$ cat src/rtl/fetch_stage_pkg.sv
// Shared definitions for the instruction fetch stage: word size, NOP encoding,
// base opcodes, fetch FSM encoding and the instruction buffer entry layout.
package fetch_stage_pkg;

  localparam int WORD_SIZE = 32;

  // ADDI x0, x0, 0 -- presented to decode whenever no instruction is valid
  localparam logic [WORD_SIZE-1:0] NOP_INSTR       = 32'h0000_0013;
  localparam logic [WORD_SIZE-1:0] WORD_ALIGN_MASK = 32'hFFFF_FFFC;
  localparam logic [WORD_SIZE-1:0] PC_STEP         = 32'd4;

  // RV32I base opcodes (bits [6:0] of an instruction)
  localparam logic [6:0] OPC_LOAD   = 7'b000_0011;
  localparam logic [6:0] OPC_OP_IMM = 7'b001_0011;
  localparam logic [6:0] OPC_AUIPC  = 7'b001_0111;
  localparam logic [6:0] OPC_STORE  = 7'b010_0011;
  localparam logic [6:0] OPC_OP     = 7'b011_0011;
  localparam logic [6:0] OPC_LUI    = 7'b011_0111;
  localparam logic [6:0] OPC_BRANCH = 7'b110_0011;
  localparam logic [6:0] OPC_JALR   = 7'b110_0111;
  localparam logic [6:0] OPC_JAL    = 7'b110_1111;
  localparam logic [6:0] OPC_SYSTEM = 7'b111_0011;

  // IDLE: free to request; WAIT: response pending and wanted;
  // DROP: response pending but stale after a redirect
  typedef enum logic [1:0] {
    FS_IDLE = 2'd0,
    FS_WAIT = 2'd1,
    FS_DROP = 2'd2
  } fetch_state_e;

  typedef struct packed {
    logic [WORD_SIZE-1:0] instr;
    logic [WORD_SIZE-1:0] pc;
  } fetch_entry_t;

endpackage

$ cat src/rtl/fetch_fifo.sv
// Two-entry instruction buffer. Entry 0 is always the oldest; a pop shifts
// entry 1 down. Flush empties the buffer by clearing the count only.
module fetch_fifo
  import fetch_stage_pkg::*;
(
  input  logic         i_clk,
  input  logic         i_rst_n,
  input  logic         i_push,
  input  logic         i_pop,
  input  logic         i_flush,
  input  fetch_entry_t i_data,
  output fetch_entry_t o_data,
  output logic [1:0]   o_count
);

  logic [1:0]   r_count;
  fetch_entry_t r_slot0;
  fetch_entry_t r_slot1;
  logic         w_pop_ok;
  logic         w_push_ok;

  assign w_pop_ok  = i_pop && (r_count != 2'd0);
  // A push into a full buffer is only accepted when a pop frees a slot
  assign w_push_ok = i_push && ((r_count != 2'd2) || w_pop_ok);

  assign o_data  = r_slot0;
  assign o_count = r_count;

  // Occupancy: flush wins over push/pop; push+pop leaves it unchanged
  always_ff @(posedge i_clk) begin
    if (!i_rst_n) begin
      r_count <= 2'd0;
    end else if (i_flush) begin
      r_count <= 2'd0;
    end else if (w_push_ok && !w_pop_ok) begin
      r_count <= r_count + 2'd1;
    end else if (w_pop_ok && !w_push_ok) begin
      r_count <= r_count - 2'd1;
    end
  end

  // Entry storage: data only, validity is carried by the count
  always_ff @(posedge i_clk) begin
    if (w_pop_ok) begin
      if (r_count == 2'd2) begin
        r_slot0 <= r_slot1;
        if (i_push) begin
          r_slot1 <= i_data;
        end
      end else begin
        r_slot0 <= i_data;
      end
    end else if (w_push_ok) begin
      if (r_count == 2'd0) begin
        r_slot0 <= i_data;
      end else begin
        r_slot1 <= i_data;
      end
    end
  end

endmodule

$ cat src/rtl/fetch_stage.sv
// Instruction fetch stage: issues one word-aligned request at a time to the
// instruction memory, buffers up to two responses and hands them to decode.
// A redirect restarts fetch at the target and discards anything in flight.
module fetch_stage
  import fetch_stage_pkg::*;
#(
  parameter logic [WORD_SIZE-1:0] RESET_PC   = 32'h0000_0000,
  parameter int unsigned          FIFO_DEPTH = 2
) (
  input  logic                 i_clk,
  input  logic                 i_rst_n,
  output logic                 o_imem_req,
  output logic [WORD_SIZE-1:0] o_imem_addr,
  input  logic                 i_imem_gnt,
  input  logic                 i_imem_rvalid,
  input  logic [WORD_SIZE-1:0] i_imem_rdata,
  input  logic                 i_redirect,
  input  logic [WORD_SIZE-1:0] i_redirect_pc,
  output logic                 o_valid,
  input  logic                 i_ready,
  output logic [WORD_SIZE-1:0] o_instr,
  output logic [WORD_SIZE-1:0] o_pc
);

  fetch_state_e         r_state;
  logic [WORD_SIZE-1:0] r_pc;
  logic [WORD_SIZE-1:0] r_req_addr;

  logic                 w_outstanding;
  logic                 w_fire;
  logic                 w_push;
  logic                 w_pop;
  logic [1:0]           w_count;
  logic [WORD_SIZE-1:0] w_redirect_pc;
  fetch_entry_t         w_push_entry;
  fetch_entry_t         w_head;

  assign w_outstanding = (r_state != FS_IDLE);
  assign w_redirect_pc = i_redirect_pc & WORD_ALIGN_MASK;

  // Request only when a returning word is guaranteed a buffer slot; derived
  // from registered state so the buffer count is seen without a cycle of lag.
  assign o_imem_req  = i_rst_n && (r_state == FS_IDLE) &&
                       ((32'(w_count) + 32'(w_outstanding)) < FIFO_DEPTH);
  assign o_imem_addr = r_pc;
  assign w_fire      = o_imem_req && i_imem_gnt;

  // A response is kept only in WAIT and only if no redirect lands with it
  assign w_push       = (r_state == FS_WAIT) && i_imem_rvalid && !i_redirect;
  assign w_pop        = o_valid && i_ready;
  assign w_push_entry = '{instr: i_imem_rdata, pc: r_req_addr};

  // Fetch FSM and program counter; redirect overrides the grant increment
  always_ff @(posedge i_clk) begin
    if (!i_rst_n) begin
      r_state <= FS_IDLE;
      r_pc    <= RESET_PC;
    end else begin
      if (i_redirect) begin
        r_pc <= w_redirect_pc;
      end else if (w_fire) begin
        r_pc <= r_pc + PC_STEP;
      end
      case (r_state)
        FS_IDLE: begin
          if (w_fire) begin
            r_state <= i_redirect ? FS_DROP : FS_WAIT;
          end
        end
        FS_WAIT: begin
          if (i_imem_rvalid) begin
            r_state <= FS_IDLE;
          end else if (i_redirect) begin
            r_state <= FS_DROP;
          end
        end
        FS_DROP: begin
          if (i_imem_rvalid) begin
            r_state <= FS_IDLE;
          end
        end
        default: r_state <= FS_IDLE;
      endcase
    end
  end

  // Remember the address of the granted request to tag its response
  always_ff @(posedge i_clk) begin
    if (w_fire) begin
      r_req_addr <= r_pc;
    end
  end

  fetch_fifo u_fifo (
    .i_clk   (i_clk),
    .i_rst_n (i_rst_n),
    .i_push  (w_push),
    .i_pop   (w_pop),
    .i_flush (i_redirect),
    .i_data  (w_push_entry),
    .o_data  (w_head),
    .o_count (w_count)
  );

  assign o_valid = (w_count != 2'd0);
  assign o_instr = o_valid ? w_head.instr : NOP_INSTR;
  assign o_pc    = o_valid ? w_head.pc    : '0;

endmodule

$ cat config.mk
export PLATFORM = asap7
export DESIGN_NAME = fetch_stage
export DESIGN_NICKNAME = d
export VERILOG_FILES = /design/src/rtl/fetch_stage_pkg.sv /design/src/rtl/fetch_fifo.sv /design/src/rtl/fetch_stage.sv
export SDC_FILE = /design/constraint.sdc
export NUM_CORES = 1
export LEC_CHECK = 0
export BUFFER_PORTS_ARGS = -buffer_cell BUFx4_ASAP7_75t_R
export CAP_MARGIN = 20
export CORE_MARGIN = 1.5
export CORE_UTILIZATION = 25
export CORNER = BC
export CTS_BUF_LIST = BUFx8_ASAP7_75t_R
export DETAILED_ROUTE_END_ITERATION = 8
export SLEW_MARGIN = 20
export SYNTH_ARGS = -nofsm -noshare
export SYNTH_HDL_FRONTEND = slang
export SYNTH_SLANG_ARGS = --single-unit
$ cat constraint.sdc
# times in ps, capacitances in fF
create_clock -name i_clk -period 550 [get_ports i_clk]
set_input_delay 55 -clock i_clk [delete_from_list [all_inputs] [get_ports i_clk]]
set_output_delay 55 -clock i_clk [all_outputs]
set_load 2 [all_outputs]
# After elaboration in Yosys (flattened, before gate mapping)
# Cells that the tools add are included.
# W data, S select, Z words.
[totals] regBits=196 latch_bits=0 ramBits=0 romBits=0 out_inout_bits=98 wordCells=72 mem_count=0
[op_classes] addsub=4 multipliers=0 div=0 n_lt_le_gt_ge=1 eq_ne=10 shifts=0 mux=21 n_bitwise=1 reduce_logical=26
[op_table] cell="$mux W64" n=9
[op_table] cell="$mux W32" n=4
[op_table] cell="$add A32 B3 Y32 const B" n=1
[op_table] cell="$mux W2" n=7
[op_table] cell="$reduce_bool A2 Y1" n=6
[op_table] cell="$logic_and A1 B1 Y1" n=10
[op_table] cell="$ne A2 B2 Y1 const B" n=4
[op_table] cell="$pmux W2 S3" n=1
[op_table] cell="$eq A2 B2 Y1 const B" n=2
[op_table] cell="$logic_not A2 Y1" n=2
[op_table] cell="$ne A2 B1 Y1 const B" n=2
[op_table] cell="$reduce_and A4 Y1" n=1
[op_table] cell="$add A2 B1 Y3" n=1
[op_table] cell="$logic_not A1 Y1" n=3
[op_table] cell="$lt A3 B2 Y1 const B" n=1
[op_table] cell="$ne A3 B3 Y1 const B" n=1
[op_table] cell="$reduce_and A3 Y1" n=1
[op_table] cell="$add A2 B1 Y2 const B" n=1
[op_table] cell="$eq A2 B1 Y1 const B" n=1
[op_table] cell="$reduce_and A2 Y1" n=1
[op_table] cell="$reduce_or A2 Y1" n=1
[op_table] cell="$sub A2 B1 Y2 const B" n=1
[op_table] cell="$logic_or A1 B1 Y1" n=1
[op_table] cell="$not A1 Y1" n=1

# Depth between registers and ports, before layout
[logic_depth] ltp_word=9 depth_mapped=8 depth_no_buf=6

# By module
# From an unflattened synthesis, not the netlist that was laid out.
[hier_totals] hier_cells=1216 hier_area_um2=152.142
[modules_own_cells] module="fetch_fifo" instances=1 cells_each=742 area_each_um2=98.138 seq_area_each_um2=37.908
[modules_own_cells] module="fetch_stage" instances=1 cells_each=474 area_each_um2=54.004 seq_area_each_um2=18.079

# Worst setup path before layout
# OpenSTA, ideal clock, no wires.
[synth_path] path_type="register -> register" start="reg r_pc[2] (netlist: o_imem_addr[2])" end="reg r_pc[22] (netlist: o_imem_addr[22])" setup_time_ps=15.4 t_arrival_ps=194.0 slack_ps=340.6 stages_incl_launch_ff=7 cell_sequence="DFFHQNx1 -> OR5x1 -> OR3x2 -> BUFx3 -> OR4x1 -> NAND2x1 -> AO32x1"
[synth_between] elab_chain_cells=3
[synth_rtl] item="start, declared" line_no="fetch_stage.sv:26" text="logic [WORD_SIZE-1:0] r_pc;"
[synth_rtl] item="start signal, assigned" line_no="fetch_stage.sv:60" text="r_pc <= w_redirect_pc;"
[synth_rtl] item="start signal, assigned" line_no="fetch_stage.sv:62" text="r_pc <= r_pc + PC_STEP;"
[synth_rtl] item="$add A32 B3 Y32" line_no="fetch_stage.sv:62"
[synth_rtl] item="$mux W32" line_no="fetch_stage.sv:61" text="end else if (w_fire) begin"
[synth_rtl] item="$mux W32" line_no="fetch_stage.sv:59" text="if (i_redirect) begin"
# Every way passes these cells. The select of a mux whose other input is x is not followed.
# A chain may end at the register's enable or synchronous reset.

# Worst setup path in the final report
[layout_path] start="reg u_fifo.r_count[0] (netlist: u_fifo.o_count[0])" end="reg u_fifo.r_slot0 (netlist bit u_fifo.o_data[55])"
[layout_between] elab_chain_cells=7 elab_cells_between_ends=13 classes_between="eq/ne (2); mux (2); reduce/logical (9)"
[layout_rtl] item="start, declared" line_no="fetch_fifo.sv:16" text="logic [1:0] r_count;"
[layout_rtl] item="start signal, assigned" line_no="fetch_fifo.sv:36" text="r_count <= r_count + 2'd1;"
[layout_rtl] item="start signal, assigned" line_no="fetch_fifo.sv:38" text="r_count <= r_count - 2'd1;"
[layout_rtl] item="$reduce_bool A2 Y1" line_no="fetch_fifo.sv:22, fetch_stage.sv:105"
[layout_rtl] item="$logic_and A1 B1 Y1" line_no="fetch_stage.sv:50" text="assign w_pop = o_valid && i_ready;"
[layout_rtl] item="$logic_and A1 B1 Y1" line_no="fetch_fifo.sv:22" text="assign w_pop_ok = i_pop && (r_count != 2'd0);"
[layout_rtl] item="$logic_or A1 B1 Y1" line_no="fetch_fifo.sv:24" text="assign w_push_ok = i_push && ((r_count != 2'd2) || w_pop_ok);"
[layout_rtl] item="$logic_and A1 B1 Y1" line_no="fetch_fifo.sv:24"
[layout_rtl] item="$reduce_bool A2 Y1 (no source line)"
[layout_rtl] item="$reduce_and A2 Y1 (no source line)"
[layout_rtl] item="end signal, assigned" line_no="fetch_fifo.sv:46" text="r_slot0 <= r_slot1;"
[layout_rtl] item="end signal, assigned" line_no="fetch_fifo.sv:51" text="r_slot0 <= i_data;"
[layout_rtl] item="end signal, assigned" line_no="fetch_fifo.sv:55" text="r_slot0 <= i_data;"
[layout_rtl] item="end, declared" line_no="fetch_fifo.sv:17" text="fetch_entry_t r_slot0;"
# Several ways; a longest one is shown, not always the timed one.

==> impl_metrics.env <==
export IMPL_timing_fmax_mhz=2480
export IMPL_grt_overflow=0
export IMPL_finalCritPeriodShare_pct=73.2
export IMPL_dp_cells=1248
export IMPL_synth_top_cell_area_share_pct=43.1
export IMPL_p_int_uw=914
export IMPL_m4_length_um=268
export IMPL_async_flop_share_pct=0
export IMPL_core_rowCount=83
export IMPL_die_x_um=25.6
export IMPL_power_frac_comb_pct=14.5
export IMPL_tns_ps=0
export IMPL_fin_cells=1283
export IMPL_grt_max_degree=89
export IMPL_syn_area_um2=127
export IMPL_synthTopCellsByCount="DFFHQNx1, NAND2x1, INVx1"
export IMPL_yosysMostFrequentCell="DFFHQNx1"
export IMPL_clockBufferDepth=2
export IMPL_cp_max_fo=37
export IMPL_synth_area_top_cells="DFFHQNx1, NAND2x1, AOI21x1, OA211x2, NOR2x1"
export IMPL_setup_viol=0
export IMPL_peakVddDrop_mv=2.30
export IMPL_crit_required_ps=592
export IMPL_die_area_um2=653
export IMPL_skew_ps=4.93
export IMPL_drtIter0Drc=200
export IMPL_clock_sinks=188
export IMPL_hpwlAfterDp_um=2070
export IMPL_swShare_pct=27.3
export IMPL_crit_path_end_kind="flop"
export IMPL_seqPwrFrac_pct=55.5
export IMPL_antenna_cells=0
export IMPL_cts_resized=0
export IMPL_hp_class="input port to flop"
export IMPL_layout_drive_gt1_share_pct=36.3
export IMPL_syn_area_per_cell_um2=0.129
export IMPL_period_needed_ps=403
export IMPL_p_per_area_nw_per_um2=8400
export IMPL_cts_max_level=4
export IMPL_synth_seq_area_share_pct=43.1
export IMPL_initial_core_util_pct=25.2
export IMPL_hold_slack_ps=21.7
export IMPL_maxSlewHeadroom_pct=40.0
export IMPL_slew_violations=0
export IMPL_cts_setup_buffers=0
export IMPL_synthFlopType="DFFHQNx1"
export IMPL_crit_type="flop to flop"
export IMPL_switchingPower_uw=343
export IMPL_grt_pass1_wl_um=4460
export IMPL_wl_m2_um=1270
export IMPL_post_route_drc_count=0
export IMPL_clk_latency_ps=53
export IMPL_worst_slew_pin_slew_ps=192
export IMPL_vias=8697
export IMPL_routed_wl_um=2940
export IMPL_status="finished clean"
export IMPL_ioPinCount=168
export IMPL_synth_distinct_cells=35
export IMPL_clkPwrFrac_pct=29.9
export IMPL_rsz0062_at_grt="false"
export IMPL_nNetsFinal=1175
export IMPL_cts_tree="built"
export IMPL_syn_inst=988
export IMPL_maxCapViolations=0
export IMPL_numCtsBuffers=17
export IMPL_grt_pass1_vias=7998
export IMPL_start_kind="flop"
export IMPL_area_delta_synth_final_pct=17.6
export IMPL_cts_clk_slew_worst_paths_ps=16
export IMPL_coreArea_um2=505
export IMPL_firstDrtPassIters=4
export IMPL_grt_use_total_pct=5.57
export IMPL_p_leak_nw=99.2
export IMPL_die_height_um=25.6
export IMPL_drtAntennaViolNets=0
export IMPL_ys_seq_elements=188
export IMPL_cp_data_arrival_time_ps=444
export IMPL_cts_root_buf="BUFx8"
export IMPL_finalHoldViolCount=0
export IMPL_wl_per_cell_um=2.29
export IMPL_topRoutingLayerUsed="M5"
export IMPL_numPortBuffers=161
export IMPL_yosysTopAreaCell="DFFHQNx1"
export IMPL_place_congestion=0.519
export IMPL_dr_wl_m3_um=1300
export IMPL_postCtsHoldBufs=0
export IMPL_viasPerCell=6.78
export IMPL_yosysWarnings=1
layout make-up:
cell class	count	area, um^2
clock inverter	12	1.12
clock buffer	19	3.32
fill	2281	355
sequential	188	54.8
tie	4	0.175
timing repair buffer	172	18.6
tap	166	4.84
inverter	98	4.30
multi-input combinational	624	62.5
worst max-delay path, cell delays in order (launching register included):
cell and delay (ps):
DFFHQNx1 60, AND2x2 23, BUFx3 31, INVx2 65, NAND2x1 29, OAI21x1 61, BUFx3 47, OA211x2 40
AOI21x1 10
flip-flops by register name, summed over array words and instances, names as in the netlist:
| name | flops |
|---|---|
| r_state | 2 |
| u_fifo.o_data | 62 |
| r_req_addr | 30 |
| u_fifo.r_slot1 | 62 |
| o_imem_addr | 30 |
| u_fifo.o_count | 2 |
logic make-up (layout without fill, tap and decap cells):
logic type	count (synthesis)	count (layout)	share of synthesized area, %
other cells	1	4	0.0344
buf+inv	175	301	7.90
flops	188	188	43.1
simple gates	335	335	23.9
compound gates	280	280	23.9
xor+xnor	9	9	1.15
worst paths after layout:
path	start	end	slack, ps	cells after the start
worst min register to register	u_fifo.r_slot1[30]	u_fifo.r_slot1[30]	36	1
worst max-delay path	u_fifo.o_count[0]	u_fifo.o_data[55]	147	8
worst min-delay path	i_imem_rdata[2]	u_fifo.r_slot1[34]	22	2
worst max register to register	u_fifo.o_count[0]	u_fifo.o_data[55]	147	8
through the flow:
step           setup slack, ps  cell area, um^2  total power, mW  utilization, %
2_1_floorplan              341              127            0.853               -
3_3_place_gp               138              144            0.898            28.5
3_5_place_dp               139              144            0.900            28.5
4_1_cts                    134              148             1.27            29.4
5_1_grt                    113              150             1.30            29.7
6_report                   147              150             1.26            29.7
cells in the final DEF, fill, tap and decap left out, drive strengths merged:
| master | synthesis | final |
|---|---|---|
| AND2 | 71 | 71 |
| AND3 | 13 | 13 |
| AND4 | 3 | 3 |
| AND5 | 1 | 1 |
| AO21 | 71 | 71 |
| AO211 | 1 | 1 |
| AO22 | 13 | 13 |
| AO221 | 2 | 2 |
| AO32 | 16 | 16 |
| AOI21 | 64 | 64 |
| AOI211 | 1 | 1 |
| BUF | 77 | 191 |
| DFFHQN | 188 | 188 |
| INV | 98 | 110 |
| NAND2 | 109 | 109 |
| NAND3 | 2 | 2 |
| NOR2 | 79 | 79 |
| NOR3 | 2 | 2 |
| OA21 | 40 | 40 |
| OA211 | 64 | 64 |
| OAI21 | 8 | 8 |
| OR2 | 10 | 10 |
| OR3 | 16 | 16 |
| OR4 | 22 | 22 |
| OR5 | 7 | 7 |
| TIELO | 1 | 4 |
| XNOR2 | 9 | 9 |
per-layer routing:
metal,vias to the layer above,global-route usage [%]
M4,98,2.79
M1,3529,-
M6,0,0
M5,0,1.81
M7,-,0
M2,4667,12.7
M3,403,10.1
power by group through the flow:
stage               Combinational [mW]  Clock [mW]  Sequential (mW)
finish                           0.183       0.377            0.698
global route                     0.194       0.402            0.703
CTS                              0.184       0.387            0.699
detailed placement               0.183           0            0.717
global placement                 0.181           0            0.716
floorplan                        0.144           0            0.709
No activity file was read; power rests on OpenSTA's default activity.
